File: src/rtl/operand_fetch_stage.sv
// Operand fetch: reads both sources, tracks pending writes in a busy scoreboard, registers operands for execute.
// Latency: 1 cycle from accept to out_valid; register file writes pass through combinationally.
// Backpressure: in_ready drops on a RAW/WAW hazard or a full, stalled output register. OPERAND_FETCH_WB_BYPASS_EN enables writeback bypass.
module operand_fetch_stage #(
  parameter int DATA_WIDTH = 32,
  parameter int SEL_WIDTH  = 4
) (
  input  logic                    clk,
  input  logic                    rst_n,
  input  logic                    in_valid,
  output logic                    in_ready,
  input  logic [SEL_WIDTH-1:0]    in_ra_sel,
  input  logic [SEL_WIDTH-1:0]    in_rb_sel,
  input  logic [SEL_WIDTH-1:0]    in_rd_sel,
  input  logic                    in_uses_ra,
  input  logic                    in_uses_rb,
  input  logic                    in_writes_rd,
  output logic [2*SEL_WIDTH-1:0]  rf_read_sel,
  input  logic [2*DATA_WIDTH-1:0] rf_read_data,
  output logic [SEL_WIDTH-1:0]    rf_write_sel,
  output logic [DATA_WIDTH-1:0]   rf_write_data,
  output logic                    rf_write_en,
  input  logic                    wb_valid,
  input  logic [SEL_WIDTH-1:0]    wb_sel,
  input  logic [DATA_WIDTH-1:0]   wb_data,
  output logic                    out_valid,
  input  logic                    out_ready,
  output logic [DATA_WIDTH-1:0]   out_ra_data,
  output logic [DATA_WIDTH-1:0]   out_rb_data,
  output logic [SEL_WIDTH-1:0]    out_rd_sel,
  output logic                    out_writes_rd
);

  localparam int NREGS = 1 << SEL_WIDTH;

  logic [NREGS-1:0]      busy;
  logic [NREGS-1:0]      busy_nxt;
  logic                  ra_hit;
  logic                  rb_hit;
  logic                  rd_hit;
  logic                  hazard;
  logic                  accept;
  logic [DATA_WIDTH-1:0] ra_data;
  logic [DATA_WIDTH-1:0] rb_data;

  // Port 0 carries source A, port 1 source B.
  assign rf_read_sel   = {in_rb_sel, in_ra_sel};

  // Writeback goes straight to the register file, unregistered.
  assign rf_write_en   = wb_valid;
  assign rf_write_sel  = wb_sel;
  assign rf_write_data = wb_data;

`ifdef OPERAND_FETCH_WB_BYPASS_EN
  logic ra_wb;
  logic rb_wb;
  logic rd_wb;

  // A same-cycle writeback resolves the pending write, so it cancels the hazard and supplies the operand.
  assign ra_wb   = wb_valid && (wb_sel == in_ra_sel);
  assign rb_wb   = wb_valid && (wb_sel == in_rb_sel);
  assign rd_wb   = wb_valid && (wb_sel == in_rd_sel);
  assign ra_hit  = in_uses_ra   && busy[in_ra_sel] && !ra_wb;
  assign rb_hit  = in_uses_rb   && busy[in_rb_sel] && !rb_wb;
  assign rd_hit  = in_writes_rd && busy[in_rd_sel] && !rd_wb;
  assign ra_data = ra_wb ? wb_data : rf_read_data[DATA_WIDTH-1:0];
  assign rb_data = rb_wb ? wb_data : rf_read_data[2*DATA_WIDTH-1:DATA_WIDTH];
`else
  // Without bypass the hazard holds until the busy bit has actually cleared.
  assign ra_hit  = in_uses_ra   && busy[in_ra_sel];
  assign rb_hit  = in_uses_rb   && busy[in_rb_sel];
  assign rd_hit  = in_writes_rd && busy[in_rd_sel];
  assign ra_data = rf_read_data[DATA_WIDTH-1:0];
  assign rb_data = rf_read_data[2*DATA_WIDTH-1:DATA_WIDTH];
`endif

  assign hazard   = ra_hit || rb_hit || rd_hit;
  assign in_ready = (!out_valid || out_ready) && !hazard;
  assign accept   = in_valid && in_ready;

  // Scoreboard next state: writeback clears first so a same-cycle set on the same register wins.
  always_comb begin
    busy_nxt = busy;
    if (wb_valid) begin
      busy_nxt[wb_sel] = 1'b0;
    end
    if (accept && in_writes_rd) begin
      busy_nxt[in_rd_sel] = 1'b1;
    end
  end

  // Scoreboard register; reset drops every pending write.
  always_ff @(posedge clk) begin
    if (!rst_n) begin
      busy <= '0;
    end else begin
      busy <= busy_nxt;
    end
  end

  // Output register: loads on accept, empties on drain, otherwise holds stable.
  always_ff @(posedge clk) begin
    if (!rst_n) begin
      out_valid     <= 1'b0;
      out_ra_data   <= '0;
      out_rb_data   <= '0;
      out_rd_sel    <= '0;
      out_writes_rd <= 1'b0;
    end else if (accept) begin
      out_valid     <= 1'b1;
      out_ra_data   <= ra_data;
      out_rb_data   <= rb_data;
      out_rd_sel    <= in_rd_sel;
      out_writes_rd <= in_writes_rd;
    end else if (out_ready) begin
      out_valid     <= 1'b0;
    end
  end

endmodule

File: config.mk
export PLATFORM = asap7
export DESIGN_NAME = operand_fetch_stage
export DESIGN_NICKNAME = d
export VERILOG_FILES = /design/src/rtl/operand_fetch_stage.sv
export SDC_FILE = /design/constraint.sdc
export NUM_CORES = 1
export LEC_CHECK = 0
export ABC_CLOCK_PERIOD_IN_PS = 610
export BUFFER_PORTS_ARGS = -buffer_cell BUFx4_ASAP7_75t_R
export CORE_UTILIZATION = 27
export CORNER = WC
export DETAILED_ROUTE_END_ITERATION = 10
export MAX_ROUTING_LAYER = M5
export SETUP_SLACK_MARGIN = 40.0
export SYNTH_ARGS = -nofsm -noshare
export SYNTH_HDL_FRONTEND = slang
export SYNTH_SLANG_ARGS = --single-unit
File: constraint.sdc
# times in ps, capacitances in fF
create_clock -name clk -period 610 [get_ports clk]
set_clock_uncertainty 10 [all_clocks]
set_input_delay 122 -clock clk [delete_from_list [all_inputs] [get_ports clk]]
set_output_delay 122 -clock clk [all_outputs]
set_load 3 [all_outputs]
# == Word level (Yosys, flattened, before mapping) ==
# Index checks and enable logic that the tools add are counted.
# totals
in_bits,120
output_inout_bits,116
ff_bits,86
# op_classes
n_mux,14
n_lt_le_gt_ge,6
n_bitwise,3
reduce_logical,14
# op_table
op,n
$mux 16,2
$lt 4x5->1 const B,4
$and 16x16->16,1
$not 16->16,1
$or 16x16->16,1
$bmux 1 s4,3
$demux 1 s4,2
$ge 4x1->1 const B,2
$logic_and 1x1->1,8
$mux 1,7
$logic_or 1x1->1,3
$logic_not 1->1,2
$reduce_bool 2->1,1

# == Depth between registers and ports, before layout ==
# Gate-level depths: netlist (run 1).
# depth
word_depth,10
mapped_depth,12
mapped_depth_nobuf,7

# == Worst setup path after synthesis (run 1) ==
# No wires, ideal clock.
# synth_path
kind,input -> output
start,input in_rd_sel[2]
end,output in_ready
path_stages,10
n_path_buf,3
path_slack_ps,-22.1
arrival_time_ps,500.1
required_time_ps,478.0
cell_sequence,BUFx3 > INVx2 > OA211x2 > OR3x1 > AND4x1 > OR3x1 > BUFx6f > BUFx3 > OR4x1 > INVx1
# synth_via
elab_chain_cells,6
# synth_rtl
element,line,rtl
from (decl),14,"input logic [SEL_WIDTH-1:0] in_rd_sel,"
$bmux 1 s4,72,assign rd_hit = in_writes_rd && busy[in_rd_sel];
$mux 1 (not written as such),72,
$logic_and 1x1->1,72,
$logic_or 1x1->1,77,assign hazard = ra_hit || rb_hit || rd_hit;
$logic_not 1->1,78,assign in_ready = (!out_valid || out_ready) && !hazard;
$logic_and 1x1->1,78,
to (decl),11,"output logic in_ready,"
# No other way between the ends. The select of a mux whose other input is x is not followed.

# == Worst setup path in the final report (run 1) ==
# layout_path
start,register busy[3]
end,output in_ready
# layout_via
elab_chain_cells,7
# layout_rtl
element,line,rtl
from (decl),36,logic [NREGS-1:0] busy;
from (signal assigned),97,busy <= busy_nxt;
"$bmux 1 s4, on equally long branches","70, 71",
"$mux 1, on equally long branches","70, 71",
"$logic_and 1x1->1, on equally long branches","70, 71",
$logic_or 1x1->1,77,
$logic_or 1x1->1 *,77,
$logic_not 1->1 *,78,
$logic_and 1x1->1 *,78,
# Mark *: on every way between the ends. The rest lies on a longest branch, timed or not. The select of a mux whose other input is x is not followed.

==> results of run 1 <==
==> synth_stat cells, types with 2 or more instances <==
| master | count | area, µm² |
|---|---|---|
| AND2x2 | 33 | 2.89 |
| AND3x1 | 11 | 0.962 |
| AND4x1 | 8 | 0.816 |
| AO21x1 | 32 | 2.80 |
| AO22x1 | 2 | 0.262 |
| AOI211x1 | 2 | 0.350 |
| AOI22x1 | 4 | 0.583 |
| BUFx2 | 67 | 4.88 |
| BUFx3 | 80 | 7.00 |
| BUFx6f | 4 | 0.583 |
| DFFHQNx1 | 86 | 25.1 |
| INVx1 | 101 | 4.42 |
| INVx2 | 2 | 0.117 |
| NAND2x1 | 11 | 0.962 |
| NOR2x1 | 6 | 0.525 |
| OA211x2 | 87 | 10.1 |
| OA21x2 | 3 | 0.306 |
| OR3x1 | 77 | 6.74 |
==> state kept, by name (all words and copies together) (netlist names) <==
name           flops
out_ra_data       32
out_rb_data       32
busy              16
out_rd_sel         4
out_valid          1
out_writes_rd      1
==> power by group through the flow <==
| stage | logic, W | registers [W] | clock network (W) |
|---|---|---|---|
| 2_1_floorplan | 0.0000907 | 0.000158 | 0 |
| 3_3_place_gp | 0.000109 | 0.000158 | 0 |
| 3_5_place_dp | 0.000109 | 0.000158 | 0 |
| 4_1_cts | 0.000109 | 0.000153 | 0.0000969 |
| 5_1_grt | 0.000113 | 0.000153 | 0.000101 |
| 6_report | 0.000108 | 0.000153 | 0.0000948 |
==> worst paths after layout <==
kind / startpoint / to / slack [ps] / cells after the start
min: out_ready / out_valid / 71 / 3
max reg2reg: busy[3] / out_ra_data[31] / 67 / 9
max: busy[3] / in_ready / -26 / 8
min reg2reg: out_rb_data[1] / out_rb_data[1] / 103 / 2
==> cell families after synthesis <==
family	after synthesis
buf+inv	254
compound gates	134
simple gates	150
flops	86
==> critical path, stage by stage (launching register included) <==
cell and delay (ps):
DFFHQNx1 112, NAND2x2 18, OA211x2 55, OR3x1 46
AND4x1 27, OR3x1 51, OR4x1 59, INVx2 15
BUFx6f 25
==> layout make-up <==
| type | instances | share of cell area (%) |
|---|---|---|
| repair buffers | 192 | 23.3 |
| inverters | 103 | 5.51 |
| multi-input cells | 284 | 34.3 |
| flip-flops and latches | 86 | 30.2 |
| well taps | 118 | 4.14 |
| clock inverters | 3 | 0.298 |
| clock buffers | 13 | 2.21 |
==> per-layer routing <==
layer,share of wire [%],vias to the layer above,wire [µm]
M1,-,2070,-
M2,39,2663,663
M3,44,304,752
M4,10,168,173
M5,6.2,0,105
M6,0,0,0
M7,0,-,0
==> metrics by stage <==
step / util, % / instance area (µm²) / std cells / total power [W]
4_1_cts: 32.4 / 83.0 / 797 / 0.000359
2_1_floorplan: - / 71.2 / 624 / 0.000249
5_1_grt: 32.4 / 83.1 / 799 / 0.000367
6_report: 32.4 / 83.1 / 799 / 0.000355
3_5_place_dp: 31.5 / 80.7 / 779 / 0.000267
3_3_place_gp: 31.5 / 80.7 / 779 / 0.000267
==> repair_timing <==
item                       CTS  global route
setup buffers                2             2
resized for setup            2             0
pin swaps                    3             1
setup endpoints to repair    1             1
gates cloned                 0             0
==> key figures, run 1 <==
Outcome
  • Run status: finished, violations left
  • Failing checks: negative setup slack

Clocking
  • Root Buffer: BUFx4
  • H-tree depth reported by CTS: 3
  • Num CTS Buffers: 9
  • Clock latency at the later pin of the worst-skew pair: 96 ps
  • Reg clk slew, reported paths: 40 ps
  • Maximum root-to-sink buffer count: 2
  • TritonCTS clock tree: done
  • Post-CTS Hold Buffers: 0
  • Clock sinks: 86

Global route
  • Gr usage total: 7.95%
  • First-pass GRT wire length: 2530 µm
  • GR peak layer: M2
  • M2 Use GR: 13.5%
  • Vias in the first global route: 4900
  • M4 Use GR: 2.68%
  • M3 usage: 11.6%
  • Largest net degree at the start of global routing: 66
  • Gr ovfl total: 0

Timing
  • Least-Margin Pin Slew: 171 ps
  • Hold Vio Cnt, Final: 0
  • Final worst slack: -26.4 ps
  • Rel. slew slack: 46.5%
  • Setup Viol. Count Final: 1
  • TNS Setup: -26.4 ps
  • Max-slew violation count: 0
  • Unrepaired setup endpoints after global routing: true
  • Max frequency: 1.57 GHz
  • Final worst-path cycle share: 104%
  • Worst hold slack: 71.4 ps
  • Fin crit period: 636 ps

Power
  • Comb pwr share: 30.4%
  • Switching Fraction: 28.6%
  • Psw: 0.000102 W
  • Power Dens Cells: 4270 mW/mm²
  • Internal power: 0.000253 W
  • Static leakage: 1130 nW
  • Sequential power share: 42.9%
  • Worst vdd ir: 0.00160 V
  • Clk pwr share: 26.7%

Layout
  • # diodes: 0
  • # fillers: 1250
  • Multi-input combinational cell area: 28.5 µm²
  • Share of cells above drive strength 1: 50.1%
  • Nets@finish: 796
  • Syn-to-layout area delta: 18.0%
  • Register area: 25.1 µm²
  • Commonest cells after routing, fill and taps aside: 179 x BUFx4, 100 x INVx1, 87 x OA211x2
  • Commonest non-fill, non-tap cell in the layout: BUFx4

Worst setup path
  • Arrival @ worst endpoint: 504 ps
  • Setup crit start kind: flip-flop
  • CP Capture Type: primary output
  • Setup CP Type: flip-flop to primary output
  • Max FO, Critical Path: 4
  • Required @ worst endpoint: 478 ps

Place
  • Port Buffers: 171
  • Routability cong.: 0.553
  • Worst slack at placement: -8.91 ps
  • DPL Wire Length: 1240 µm

Synthesis
  • Xor and xnor area share after synthesis: 0%
  • Commonest register cell after synthesis: DFFHQNx1
  • Largest family of logic cells by synthesized area: buffers and inverters
  • Synth warn: 1
  • Async SR Flop Fraction: 0%
  • Adder-cell share of the synthesized area: 0%
  • Compound-gate portion of the synthesized area: 21.3%
  • Avg Cell Area, Syn: 0.113 µm²
  • Mapped Cells: 624
  • Sequential area share after synthesis: 35.6%
  • Cell Area, Synth: 70.5 µm²
  • Syn nets: 744
  • Distinct cells, synth: 26
  • Seq cells post-synth: 86
  • Simple-gate portion of the synthesized area: 18.9%

Route
  • DRC viols: 0
  • Avg Vias per Cell: 6.51
  • Vias: 5205
  • Routed Antenna Nets: 0
  • WL/cell: 2.12 µm
  • First drt pass iteration count: 4
  • DR iter-0 viols: 114
  • Routed WL: 1700 µm

Die
  • Initial Utilization: 27.5%
  • DIE HEIGHT: 18.2 µm
  • CORE AREA: 256 µm²
  • DIE WIDTH: 18.2 µm
  • IO Pins: 236
  • Die area: 330 µm²
  • Row cnt: 59

Job
  • Max-cap violation count: 0

Min path
  • Hold crit path type: primary input to flip-flop
Power figures use the tool's default switching activity.
==> inputs of run 2 (changes only) <==
- ABC_CLOCK_PERIOD_IN_PS: 610 -> 548
- clock period: 610 -> 548 ps (I/O delays scaled with it)
==> key figures, run 2 (synthesis results as in run 1) <==
Outcome
  • Run status: finished, violations left
  • Failing checks: negative setup slack

Global route
  • Largest net degree at the start of global routing: 69 (+4.5%)
  • Vias in the first global route: 5144 (+5.0%)
  • First-pass GRT wire length: 2690 µm (+6.3%)
  • Gr usage total: 8.51% (+0.56 points)
  • Gr ovfl total: 0 (unchanged)

Route
  • Routed Antenna Nets: 0 (unchanged)
  • M4 wire len: 177 µm (+2.3%)
  • M2 WL: 755 µm (+14%)
  • First drt pass iteration count: 4 (unchanged)
  • Routed WL: 1800 µm (+6.4%)
  • Vias: 5431 (+4.3%)
  • WL/cell: 2.17 µm (+2.5%)
  • DRC viols: 0 (unchanged)
  • Top Layer Used: M5
  • WL M3: 769 µm (+2.3%)
  • DR iter-0 viols: 142 (+25%)
  • Avg Vias per Cell: 6.55 (+0.57%)

Layout
  • # diodes: 0 (unchanged)
  • Share of cells above drive strength 1: 52.2% (+2.1 points)
  • Syn-to-layout area delta: 25.7%
  • Top flop regs: out_ra_data x32, out_rb_data x32, busy x16
  • Commonest cells after routing, fill and taps aside: 179 x BUFx4, 100 x INVx1, 87 x OA211x2
  • Commonest non-fill, non-tap cell in the layout: BUFx4
  • Final cell count without fillers: 829 (+3.8%)
  • # fillers: 1261 (+0.88%)
  • Nets@finish: 826 (+3.8%)
  • Design Area, Final: 88.6 µm² (+6.5%)

Power
  • Internal power: 0.000292 W (+15%)
  • Switching Fraction: 29.4% (+0.73 points)
  • Worst vdd ir: 0.00145 V (-9.3%)
  • Power Dens Cells: 4680 mW/mm² (+9.5%)
  • Clk pwr share: 24.9% (-1.8 points)
  • Sequential power share: 40.9% (-2.0 points)
  • Comb pwr share: 34.2% (+3.8 points)
  • Static leakage: 1270 nW (+12%)
  • Psw: 0.000122 W (+20%)

Timing
  • Least-Margin Pin Slew: 201 ps (+29.8 ps)
  • Max-slew violation count: 0 (unchanged)
  • Final worst slack: -77.4 ps (-51.0 ps)
  • TNS Setup: -1671 ps (-1644 ps)
  • Max frequency: 1.60 GHz
  • Fin crit period: 625 ps
  • Unrepaired setup endpoints after global routing: true
  • Hold Vio Cnt, Final: 0 (unchanged)
  • Setup Viol. Count Final: 86 (+85)
  • Rel. slew slack: 37.2% (-9.3 points)
  • Final worst-path cycle share: 114%

Worst setup path
  • Setup CP Type: flip-flop to primary output
  • CP Capture Type: primary output
  • Cell Chain, Critical Path: NAND2x2, OA211x2, OR3x1, AND4x1, OR3x1, OR4x1, INVx2, BUFx6f
  • Largest stage delay on the critical path: 112 ps (about the same)
  • Max FO, Critical Path: 4 (unchanged)
  • Required @ worst endpoint: 428 ps (-50 ps)
  • Setup crit start kind: flip-flop
  • CP max-delay cell: DFFHQNx1
  • Arrival @ worst endpoint: 506 ps (about the same)
  • Most used cell, CP: OR3x1

Clocking
  • Root Buffer: BUFx4
  • Clock latency at the later pin of the worst-skew pair: 97 ps (about the same)
  • H-tree depth reported by CTS: 3 (unchanged)
  • Reg clk slew, reported paths: 42 ps (+2 ps)
  • Post-CTS Hold Buffers: 0 (unchanged)
  • Maximum root-to-sink buffer count: 2 (unchanged)
  • TritonCTS clock tree: done
  • Num CTS Buffers: 9 (unchanged)
  • Clock sinks: 86 (unchanged)

Die
  • DIE WIDTH: 18.2 µm (unchanged)
  • Row cnt: 59 (unchanged)
  • IO Pins: 236 (unchanged)
  • Die area: 330 µm² (unchanged)
  • Initial Utilization: 27.5% (unchanged)
  • CORE AREA: 256 µm² (unchanged)
  • DIE HEIGHT: 18.2 µm (unchanged)

Place
  • Worst slack at placement: -48.6 ps (-39.6 ps)
  • Dpl cell area: 81.4 µm² (+0.79%)
  • Port Buffers: 171 (unchanged)
  • Placed insts: 785 (+0.77%)
  • DPL Wire Length: 1220 µm (-1.9%)
  • Routability cong.: 0.587 (+6.2%)

Min path
  • Hold crit path type: primary input to flip-flop

Job
  • Max-cap violation count: 0 (unchanged)
[run 2: path summary, 6_finish.rpt]
path / startpoint / to / slack [ps] / depth (start not counted)
worst max-delay path: busy[7] / in_ready / -77 / 8
worst min-delay path: out_ready / out_valid / 57 / 3
worst max register to register: busy[7] / out_rb_data[18] / -29 / 12
worst min register to register: out_ra_data[1] / out_ra_data[1] / 103 / 2
[run 2: power by group through the flow]
stage / Sequential [W] / Combinational, W / Clock (W)
detailed placement: 0.000176 / 0.000122 / 0
CTS: 0.000170 / 0.000142 / 0.000105
floorplan: 0.000176 / 0.000104 / 0
finish: 0.000170 / 0.000142 / 0.000103
global route: 0.000170 / 0.000148 / 0.000110
global placement: 0.000176 / 0.000122 / 0
[run 2: what timing repair did]
action / CTS / global route
cloned: 13 / 0
endpoints found under the setup margin: 87 / 87
resized for setup: 46 / 2
pin swaps: 7 / 4
setup buffers: 13 / 2
[run 2: metal layers]
metal / up-vias / global-route usage [%]
M1: 2131 / -
M6: 0 / -
M3: 326 / 11.7
M4: 170 / 2.14
M5: 0 / 2.39
M2: 2804 / 15.9
M7: - / -
[run 2: final cells by class]
type                    count  area [µm²]  share of cell area [%]
repair buffers            221        24.6                    27.7
clock inverters             5       0.642                   0.724
multi-input cells         285        28.7                    32.4
well taps                 118        3.44                    3.89
flip-flops and latches     86        25.1                    28.3
inverters                 103        4.58                    5.17
clock buffers              11        1.56                    1.76
[run 2: worst max-delay path: cells and delay by family (launching register included)]
family	cells	cell delay, ps
DFF	1	112
buffers and inverters	2	40
AOI/OAI and AO/OA	1	54
and+or+nand+nor	5	202
[run 2: through the flow]
stage	util, %	power [W]	hold WS, ps
finish	34.5	0.000414	57.4
global route	34.5	0.000429	52.4
CTS	34.4	0.000417	54.5
detailed placement	31.7	0.000297	103
global placement	31.7	0.000298	103
floorplan	-	0.000280	105
==> inputs of run 3 (changes only) <==
- CORE_UTILIZATION: 27 -> 45
- PLACE_DENSITY: default -> 0.79
- TNS_END_PERCENT: default -> 50
==> key figures, run 3 (synthesis results as in run 1) <==
Power
  • Static leakage: 1260 nW (-1.5%)
  • Internal power: 0.000293 W (+0.36%)
  • Psw: 0.000116 W (-5.0%)
  • Overall Power: 0.000409 W (-1.2%)
  • Comb pwr share: 33.9% (-0.3 points)
  • Sequential power share: 41.5% (+0.6 points)
  • Clk pwr share: 24.6% (-0.3 points)
  • Worst vdd ir: 0.00135 V (-6.7%)
  • Power Dens Cells: 4690 mW/mm² (+0.27%)
  • Switching Fraction: 28.2% (-1.1 points)

Worst setup path
  • Cell Chain, Critical Path: NAND2x2, OA211x2, OR3x1, AND4x1, OR3x1, OR4x1, INVx2, BUFx6f
  • CP max-delay cell: DFFHQNx1
  • Max FO, Critical Path: 2 (-2)
  • Most used cell, CP: OR3x1
  • Largest stage delay on the critical path: 109 ps (-2 ps)
  • Origin of the worst setup path: busy[3]
  • Setup CP Type: flip-flop to primary output
  • Arrival @ worst endpoint: 503 ps (-3 ps)
  • Required @ worst endpoint: 428 ps (about the same)
  • Worst r2r path cells: 12 (unchanged)
  • CP Capture Type: primary output
  • Worst R2R Start: busy[3]
  • Setup crit start kind: flip-flop

Clocking
  • Clock latency at the later pin of the worst-skew pair: 94 ps (-3 ps)
  • Root Buffer: BUFx4
  • Clock sinks: 86 (unchanged)
  • Reg clk slew, reported paths: 40 ps (-3 ps)
  • Num CTS Buffers: 9 (unchanged)
  • TritonCTS clock tree: done
  • H-tree depth reported by CTS: 3 (unchanged)
  • Post-CTS Hold Buffers: 0 (unchanged)
  • Maximum root-to-sink buffer count: 2 (unchanged)

Route
  • Vias: 5577 (+2.7%)
  • First drt pass iteration count: 3 (-1)
  • Avg Vias per Cell: 6.95 (+6.1%)
  • Routed Antenna Nets: 0 (unchanged)
  • DRC viols: 0 (unchanged)
  • DR iter-0 viols: 166 (+17%)
  • Routed WL: 1730 µm (-4.3%)
  • WL/cell: 2.15 µm (-1.0%)

Layout
  • Top flop regs: out_ra_data x32, out_rb_data x32, busy x16
  • Design Area, Final: 87.2 µm² (-1.5%)
  • Commonest non-fill, non-tap cell in the layout: BUFx4
  • Final Core Density: 56.3% (+22 points)
  • Share of cells above drive strength 1: 52.1% (-0.067 points)
  • # diodes: 0 (unchanged)
  • Commonest cells after routing, fill and taps aside: 180 x BUFx4, 100 x INVx1, 87 x OA211x2
  • Syn-to-layout area delta: 23.8%
  • Nets@finish: 826 (unchanged)

Outcome
  • Run status: finished, violations left
  • Failing checks: negative setup slack

Die
  • DIE HEIGHT: 14.5 µm (-20%)
  • Row cnt: 46 (-22%)
  • DIE WIDTH: 14.5 µm (-20%)
  • IO Pins: 236 (unchanged)
  • Initial Utilization: 45.5% (+18 points)
  • Die area: 211 µm² (-36%)
  • CORE AREA: 155 µm² (-40%)

Global route
  • Vias in the first global route: 5324 (+3.5%)
  • Gr usage total: 12.9% (+4.4 points)
  • Largest net degree at the start of global routing: 62 (-10%)
  • Gr ovfl total: 0 (unchanged)
  • First-pass GRT wire length: 2660 µm (-0.82%)

Timing
  • Max frequency: 1.61 GHz (+0.44%)
  • Rel. slew slack: 49.9% (+13 points)
  • Setup Viol. Count Final: 71 (-17%)
  • Final worst-path cycle share: 114% (-0.49 points)
  • Hold Vio Cnt, Final: 0 (unchanged)
  • Final worst slack: -74.7 ps (+2.71 ps)
  • Fin crit period: 623 ps (-2.71 ps)
  • Least-Margin Pin Slew: 160 ps (-40.7 ps)
  • Max-slew violation count: 0 (unchanged)
  • Unrepaired setup endpoints after global routing: true

Place
  • Routability cong.: 0.619 (+5.3%)
  • DPL Wire Length: 1220 µm (about the same)
  • Port Buffers: 171 (unchanged)
  • Dpl cell area: 80.5 µm² (-1.0%)

Min path
  • Hold crit path type: primary input to flip-flop
  • Hold path cells: 3 (unchanged)
  • HP Start: out_ready

Job
  • Max-cap violation count: 0 (unchanged)
run 3: changes by cell type in the layout (fill, tap and decap cells not counted):
cell,before,now
BUFx12f,12,9
BUFx2,17,20
BUFx3,6,5
BUFx4,179,180
BUFx4f,1,4
INVx3,3,0
NOR2x2,2,1
run 3: worst paths after layout:
path	to	slack (ps)
max reg2reg	out_ra_data[29]	-25
min reg2reg	out_rb_data[12]	103
max	in_ready	-75
min	out_valid	61
run 3: final cells by class:
class                      instances  area [µm²]
timing repair buffer             222        24.1
inverter                         103        4.58
fill                             802        67.7
tap                               92        2.68
clock inverter                     2       0.423
clock buffer                      13        1.79
sequential                        86        25.1
multi-input combinational        284        28.5
run 3: repair_timing:
action,in CTS,in global routing
cloned,13,0
setup buffers,13,1
pin swaps,7,4
endpoints found under the setup margin,84,87
resized for setup,46,2
run 3: critical path: cells and delay by family, from the launching register on:
kind	cells	cell delay (ps)
simple gates	5	201
flops	1	109
compound gates	1	58
buf+inv	2	41
run 3: per-layer routing:
layer / vias to the layer above / wire length [µm] / global-route usage [%]
M1: 2129 / - / -
M6: 0 / 0 / -
M2: 2888 / 633 / 21.5
M4: 164 / 189 / 3.58
M5: 0 / 115 / 4.50
M7: - / 0 / -
M3: 396 / 788 / 19.0
run 3: power by group through the flow:
stage | combinational [W] | sequential (W) | clock (W)
floorplan | 0.000103 | 0.000176 | 0
global placement | 0.000119 | 0.000176 | 0
detailed placement | 0.000120 | 0.000176 | 0
CTS | 0.000139 | 0.000170 | 0.000102
global route | 0.000144 | 0.000170 | 0.000106
finish | 0.000139 | 0.000170 | 0.000101
run 3: per-stage QoR:
stage                     std cells  setup WS (ps)  hold WS, ps  TNS, ps
final                           802          -74.7         61.4    -1471
after global routing            802          -89.7         52.6    -2184
after CTS                       801          -77.9         57.9    -1324
after detailed placement        760          -48.5          104    -3703
after global placement          760          -43.7          104    -3252
after floorplan                 624          -24.4          105    -24.4
